File: src/rtl/line_engine_param_if.sv
// Host and DDR-FIFO signal bundle for line_engine_param.
// master = the engine, slave = register block and FIFOs.
interface line_engine_param_if #(
  parameter int COORD_W = 10,
  parameter int ADDR_W  = 31
);
  logic                   ready;
  logic [31:0]            color;
  logic [2*COORD_W-1:0]   point;
  logic                   color_valid;
  logic                   point0_valid;
  logic                   point1_valid;
  logic                   trigger;
  logic [31:0]            frame_base;
  logic                   af_full;
  logic                   wdf_full;
  logic [ADDR_W-1:0]      af_addr_din;
  logic                   af_wr_en;
  logic [127:0]           wdf_din;
  logic [15:0]            wdf_mask_din;
  logic                   wdf_wr_en;
  logic                   done;

  modport master (
    input  color, point, color_valid, point0_valid, point1_valid,
    input  trigger, frame_base, af_full, wdf_full,
    output ready, af_addr_din, af_wr_en, wdf_din, wdf_mask_din,
    output wdf_wr_en, done
  );

  modport slave (
    output color, point, color_valid, point0_valid, point1_valid,
    output trigger, frame_base, af_full, wdf_full,
    input  ready, af_addr_din, af_wr_en, wdf_din, wdf_mask_din,
    input  wdf_wr_en, done
  );
endinterface

File: src/rtl/line_engine_param.sv
// Bresenham line rasteriser writing 8-pixel masked bursts
// to the DDR address and write-data FIFOs.
module line_engine_param #(
  parameter int COORD_W   = 10,
  parameter int ADDR_W    = 31,
  parameter int FRAME_LSB = 22,
  parameter bit COALESCE  = 1'b1
) (
  input logic clk,
  input logic rst,
  line_engine_param_if.master bus
);
  localparam int W  = COORD_W + 2;
  localparam int KW = 2 * COORD_W - 3;

  typedef enum logic [2:0] {
    IDLE, SETUP, STEP, WRITE0, WRITE1
  } state_t;

  state_t state, state_n;

  logic [23:0]          col;
  logic [2*COORD_W-1:0] p0, p1;
  logic signed [W-1:0]  x, y, x1, dx, dy, err;
  logic                 steep, yneg, fin, done_q;
  logic [7:0]           en;
  logic [KW-1:0]        key;

  logic signed [W-1:0] ax0, ay0, ax1, ay1, adx, ady;
  logic signed [W-1:0] cx0, cy0, cx1, cy1;
  logic signed [W-1:0] bx0, by0, bx1, by1;
  logic signed [W-1:0] s_dx, s_dy;
  logic                s_steep, s_yneg;

  always_comb begin
    ax0 = $signed({2'b00, p0[2*COORD_W-1:COORD_W]});
    ay0 = $signed({2'b00, p0[COORD_W-1:0]});
    ax1 = $signed({2'b00, p1[2*COORD_W-1:COORD_W]});
    ay1 = $signed({2'b00, p1[COORD_W-1:0]});
    adx = (ax1 >= ax0) ? ax1 - ax0 : ax0 - ax1;
    ady = (ay1 >= ay0) ? ay1 - ay0 : ay0 - ay1;
    s_steep = ady > adx;
    cx0 = s_steep ? ay0 : ax0;
    cy0 = s_steep ? ax0 : ay0;
    cx1 = s_steep ? ay1 : ax1;
    cy1 = s_steep ? ax1 : ay1;
    bx0 = cx0;
    by0 = cy0;
    bx1 = cx1;
    by1 = cy1;
    if (cx0 > cx1) begin
      bx0 = cx1;
      by0 = cy1;
      bx1 = cx0;
      by1 = cy0;
    end
    s_dx   = bx1 - bx0;
    s_dy   = (by1 >= by0) ? by1 - by0 : by0 - by1;
    s_yneg = !(by0 < by1);
  end

  logic signed [W-1:0] sx, sy, nsx, nsy, e2, nx, ny, ne;
  logic [KW-1:0]       cur_key, nxt_key;
  logic [2:0]          pix;
  logic                last;

  always_comb begin
    sx      = steep ? y : x;
    sy      = steep ? x : y;
    cur_key = {sy[COORD_W-1:0], sx[COORD_W-1:3]};
    pix     = sx[2:0];
    e2      = err - dy;
    nx      = x + W'(1);
    ny      = y;
    ne      = e2;
    if (e2[W-1]) begin
      ny = yneg ? y - W'(1) : y + W'(1);
      ne = e2 + dx;
    end
    nsx     = steep ? ny : nx;
    nsy     = steep ? nx : ny;
    nxt_key = {nsy[COORD_W-1:0], nsx[COORD_W-1:3]};
    last    = (x == x1);
  end

  always_comb begin
    state_n       = state;
    bus.af_wr_en  = 1'b0;
    bus.wdf_wr_en = 1'b0;
    case (state)
      IDLE:   if (bus.trigger) state_n = SETUP;
      SETUP:  state_n = STEP;
      STEP: begin
        if (last || !COALESCE || nxt_key != cur_key)
          state_n = WRITE0;
      end
      WRITE0: begin
        if (!bus.af_full && !bus.wdf_full) begin
          bus.af_wr_en  = 1'b1;
          bus.wdf_wr_en = 1'b1;
          state_n       = WRITE1;
        end
      end
      WRITE1: begin
        if (!bus.wdf_full) begin
          bus.wdf_wr_en = 1'b1;
          state_n       = fin ? IDLE : STEP;
        end
      end
      default: state_n = IDLE;
    endcase
  end

  always_ff @(posedge clk) begin
    if (rst) begin
      state  <= IDLE;
      col    <= '0;
      p0     <= '0;
      p1     <= '0;
      x      <= '0;
      y      <= '0;
      x1     <= '0;
      dx     <= '0;
      dy     <= '0;
      err    <= '0;
      steep  <= 1'b0;
      yneg   <= 1'b0;
      fin    <= 1'b0;
      en     <= '0;
      key    <= '0;
      done_q <= 1'b0;
    end else begin
      state  <= state_n;
      done_q <= (state == WRITE1) && !bus.wdf_full && fin;
      case (state)
        IDLE: begin
          if (bus.color_valid)  col <= bus.color[23:0];
          if (bus.point0_valid) p0  <= bus.point;
          if (bus.point1_valid) p1  <= bus.point;
        end
        SETUP: begin
          x     <= bx0;
          y     <= by0;
          x1    <= bx1;
          dx    <= s_dx;
          dy    <= s_dy;
          err   <= s_dx >>> 1;
          steep <= s_steep;
          yneg  <= s_yneg;
          en    <= '0;
        end
        STEP: begin
          en  <= en | (8'b1 << pix);
          key <= cur_key;
          x   <= nx;
          y   <= ny;
          err <= ne;
          fin <= last;
        end
        WRITE1: if (!bus.wdf_full) en <= '0;
        default: ;
      endcase
    end
  end

  function automatic logic [15:0] beat_mask(input logic [3:0] e);
    beat_mask = 16'hFFFF;
    for (int q = 0; q < 4; q++)
      if (e[q]) beat_mask[15-4*q -: 4] = 4'h0;
  endfunction

  logic busy_wr;
  assign busy_wr = (state == WRITE0) || (state == WRITE1);

  always_comb begin
    bus.af_addr_din  = '0;
    bus.wdf_mask_din = 16'hFFFF;
    if (busy_wr)
      bus.af_addr_din = ADDR_W'({bus.frame_base[FRAME_LSB+5:FRAME_LSB],
                                 key, 2'b00});
    if (state == WRITE0) bus.wdf_mask_din = beat_mask(en[3:0]);
    if (state == WRITE1) bus.wdf_mask_din = beat_mask(en[7:4]);
  end

  assign bus.ready   = (state == IDLE);
  assign bus.done    = done_q;
  assign bus.wdf_din = {4{8'h00, col}};

  logic unused;
  assign unused = ^{bus.color[31:24], bus.frame_base,
                    sx, sy, nsx, nsy};
endmodule
File: src/flat_wrapper.sv
// flat-port wrapper written by rule: the top's interface ports become plain ports
module line_engine_param_flat 
#(
  parameter int COORD_W   = 10,
  parameter int ADDR_W    = 31,
  parameter int FRAME_LSB = 22,
  parameter bit COALESCE  = 1'b1
)
  (clk, rst, bus_color, bus_point, bus_color_valid, bus_point0_valid, bus_point1_valid, bus_trigger, bus_frame_base, bus_af_full, bus_wdf_full, bus_ready, bus_af_addr_din, bus_af_wr_en, bus_wdf_din, bus_wdf_mask_din, bus_wdf_wr_en, bus_done);
  line_engine_param_if #(.COORD_W(COORD_W), .ADDR_W(ADDR_W)) bus_i ();
  input logic clk;
  input logic rst;
  input wire logic [$bits(bus_i.color)-1:0] bus_color;
  input wire logic [$bits(bus_i.point)-1:0] bus_point;
  input wire logic [$bits(bus_i.color_valid)-1:0] bus_color_valid;
  input wire logic [$bits(bus_i.point0_valid)-1:0] bus_point0_valid;
  input wire logic [$bits(bus_i.point1_valid)-1:0] bus_point1_valid;
  input wire logic [$bits(bus_i.trigger)-1:0] bus_trigger;
  input wire logic [$bits(bus_i.frame_base)-1:0] bus_frame_base;
  input wire logic [$bits(bus_i.af_full)-1:0] bus_af_full;
  input wire logic [$bits(bus_i.wdf_full)-1:0] bus_wdf_full;
  output wire logic [$bits(bus_i.ready)-1:0] bus_ready;
  output wire logic [$bits(bus_i.af_addr_din)-1:0] bus_af_addr_din;
  output wire logic [$bits(bus_i.af_wr_en)-1:0] bus_af_wr_en;
  output wire logic [$bits(bus_i.wdf_din)-1:0] bus_wdf_din;
  output wire logic [$bits(bus_i.wdf_mask_din)-1:0] bus_wdf_mask_din;
  output wire logic [$bits(bus_i.wdf_wr_en)-1:0] bus_wdf_wr_en;
  output wire logic [$bits(bus_i.done)-1:0] bus_done;
  assign bus_i.color = bus_color;
  assign bus_i.point = bus_point;
  assign bus_i.color_valid = bus_color_valid;
  assign bus_i.point0_valid = bus_point0_valid;
  assign bus_i.point1_valid = bus_point1_valid;
  assign bus_i.trigger = bus_trigger;
  assign bus_i.frame_base = bus_frame_base;
  assign bus_i.af_full = bus_af_full;
  assign bus_i.wdf_full = bus_wdf_full;
  assign bus_ready = bus_i.ready;
  assign bus_af_addr_din = bus_i.af_addr_din;
  assign bus_af_wr_en = bus_i.af_wr_en;
  assign bus_wdf_din = bus_i.wdf_din;
  assign bus_wdf_mask_din = bus_i.wdf_mask_din;
  assign bus_wdf_wr_en = bus_i.wdf_wr_en;
  assign bus_done = bus_i.done;
  line_engine_param #(.COORD_W(COORD_W), .ADDR_W(ADDR_W), .FRAME_LSB(FRAME_LSB), .COALESCE(COALESCE)) u_core (.clk(clk), .rst(rst), .bus(bus_i));
endmodule
File: config.mk
export PLATFORM = asap7
export DESIGN_NAME = line_engine_param_flat
export DESIGN_NICKNAME = d
export VERILOG_FILES = /design/src/rtl/line_engine_param_if.sv /design/src/rtl/line_engine_param.sv /design/src/flat_wrapper.sv
export SDC_FILE = /design/constraint.sdc
export NUM_CORES = 1
export LEC_CHECK = 0
export BUFFER_PORTS_ARGS = -buffer_cell BUFx2_ASAP7_75t_R
export CAP_MARGIN = 10
export CORE_AREA = 1 1 20.3 20.5
export CORNER = BC
export CTS_BUF_LIST = BUFx4_ASAP7_75t_R
export DETAILED_ROUTE_END_ITERATION = 10
export DIE_AREA = 0 0 21.3 21.5
export PLACE_DENSITY = 0.87
export SLEW_MARGIN = 0
export SYNTH_ARGS = -nofsm -noshare
export SYNTH_HDL_FRONTEND = slang
export SYNTH_SLANG_ARGS = --single-unit
File: constraint.sdc
# times in ps, capacitances in fF
create_clock -name clk -period 725 [get_ports clk]
set_clock_uncertainty 20 [all_clocks]
set_input_delay 145 -clock clk [delete_from_list [all_inputs] [get_ports clk]]
set_output_delay 145 -clock clk [all_outputs]
set_load 2 [all_outputs]
==> flow_summary.json <==
{
  "nFillCells": 1902,
  "grt_max_degree": 69,
  "yosys_register_bits": 160,
  "multi_input_area_um2": 143,
  "critPathCaptureType": "register",
  "worstMarginPinSlew_ps": 196,
  "maxCapViolations": 0,
  "viasPerCell": 8.32,
  "core-area_um2": 369,
  "gr-total-overflow": 0,
  "gp_congestion": 0.659,
  "post_drt_wl_per_cell_um": 2.42,
  "drc_errors": 0,
  "status": "complete, no violations",
  "hold_class": "reg -> reg",
  "die_width_um": 21.3,
  "holdCritStartpoint": "u_core.key[0]",
  "cts.clk_slew.worst_paths_ps": 23,
  "layout_commonest_cell": "BUFx2",
  "syn_area_per_cell_um2": 0.116,
  "drv_slew": 0,
  "cts_tree": "built",
  "numCtsBuffers": 17,
  "period_share": 0.989,
  "ios": 271,
  "numClockSinks": 160,
  "yosys_warnings": 1,
  "area_growth_pct": 4.21,
  "cp.arrival_ps": 756,
  "grt_use_total": 0.127,
  "antenna_left": 0,
  "finalSetupViolCount": 0,
  "async_reset_ff_frac": 0,
  "initial_core_util": 0.584,
  "m2_length_mm": 1.69,
  "antenna_cells": 0,
  "io_buffers": 196,
  "cp-startpoint": "u_core.p0[13]",
  "whs_ps": 22.4,
  "holdBufCountCts": 0,
  "crit_type": "reg -> reg",
  "dp_hpwl_mm": 3.91,
  "die-area_um2": 458,
  "layout.nets": 2012,
  "required_ps": 764,
  "final.setup.tns_ps": 0,
  "clockBufferDepth": 2,
  "cp-start-kind": "register",
  "min_period_ps": 717,
  "cts-htree-levels": 4,
  "post-route-util": 0.609,
  "path_max_fanout": 51,
  "worstReg2RegStart": "u_core.p0[13]",
  "m3WireLength_mm": 2.49,
  "synthDistinctLibCells": 50,
  "rsz0062_at_grt": "no",
  "vias": 17147,
  "die_h_um": 21.5,
  "drt_pass1_iterations": 4,
  "yosysSeqAreaShare": 0.217,
  "drive_gt1_frac": 0.411,
  "root_buffer": "BUFx4",
  "ff_latch_area_um2": 46.7,
  "grt_pass1_wl_mm": 7.67,
  "dr_wl_m4_um": 568,
  "grt_pass1_vias": 15571,
  "final_cell_mix": "BUFx2, AO21x1, DFFHQNx1, INVx1, OA211x2",
  "postSynthCellCount": 1860,
  "hold_viol_final": 0,
  "synth-main-ff-cell": "DFFHQNx1",
  "slew_headroom": 0.389,
  "clk-insertion-delay-late_ps": 63,
  "synth_area_um2": 215,
  "fmax_mhz": 1390,
  "rows": 71,
  "drt_iter0_drc": 484,
  "wl_mm": 4.99
}
flip-flops by register name, summed over array words and instances, names as in the netlist:
register,count
u_core.dx,10
u_core.y,10
u_core.yneg,1
u_core.p1,20
u_core.dy,10
u_core.fin,1
u_core.steep,1
u_core.x1,10
u_core.col,24
u_core.key,17
u_core.state,3
u_core.p0,20
u_core.en,8
u_core.bus.done,1
u_core.x,12
u_core.err,12
Yosys cell counts (34+ instances only):
cell type	number	share of area
INVx1	145	0.029
MAJx2	35	0.021
AO21x1	196	0.080
DFFHQNx1	160	0.22
AND2x2	110	0.045
OR3x1	48	0.020
NOR2x1	79	0.032
BUFx2	235	0.080
XNOR2x2	50	0.037
OR2x2	50	0.020
AOI211x1	34	0.028
OA21x2	81	0.038
AND3x1	71	0.029
NAND2x1	118	0.048
AOI21x1	36	0.020
OA211x2	122	0.066
metal layers:
| metal | vias to the layer above | GRT usage | share of wire |
|---|---|---|---|
| M4 | 262 | 0.0334 | 0.11 |
| M1 | 6478 | - | - |
| M2 | 9127 | 0.276 | 0.34 |
| M7 | - | 0 | 0 |
| M6 | 0 | 0 | 0 |
| M3 | 1278 | 0.270 | 0.50 |
| M5 | 2 | 0.0380 | 0.048 |
metrics by stage:
step           cell area (um2)  instances  setup WS [ps]
6_report                   224       2060           7.62
5_1_grt                    224       2060           1.67
4_1_cts                    223       2050           2.72
3_5_place_dp               219       2018           3.31
3_3_place_gp               219       2018           9.24
2_1_floorplan              217       1899           76.0
critical path, cell delays in order, from the launching register on:
cell	delay, ps
DFFHQNx2	56
XNOR2x2	41
NAND2x1	15
AO21x1	22
AO21x1	34
AND2x2	27
AO21x1	16
XOR2x2	29
XNOR2x2	25
OR4x1	26
OR4x1	35
BUFx6f	27
AND3x1	27
AO21x1	25
MAJx2	29
AO221x1	37
OA21x2	35
BUFx6f	22
OA21x2	21
OA222x2	24
OA21x2	19
OA211x2	33
OR4x1	28
AND4x1	14
logic make-up after synthesis:
family | Yosys count | synth area share
AOI/OAI and AO/OA | 621 | 0.337
xor gates and xnor gates | 75 | 0.0562
adders and majority gates | 50 | 0.0356
buffers and inverters | 398 | 0.118
DFF | 160 | 0.217
other | 1 | 0.000203
and+or+nand+nor | 555 | 0.236
path summary, 6_finish.rpt:
path	to	slack [ps]	depth (start not counted)
max	u_core.dy[8]	8	23
min	u_core.key[0]	22	1
max reg2reg	u_core.dy[8]	8	23
min reg2reg	u_core.key[0]	22	1
area by class of cell:
class / instances / area share
clock buffers: 18 / 0.00819
clock inverters: 14 / 0.00864
inverters: 146 / 0.0286
multi-input cells: 1302 / 0.639
flip-flops and latches: 160 / 0.208
well taps: 142 / 0.0185
tie cells: 40 / 0.00780
repair buffers: 238 / 0.0812
repair_timing:
item	CTS	global route
endpoints found under the setup margin	1	13
setup buffers	0	9
resized for setup	1	10
pin swaps	0	2
cloned	0	1
Power is left out: the tool's default activity adds up to more than one toggle a clock period on the data nets, which glitch-free logic cannot reach.
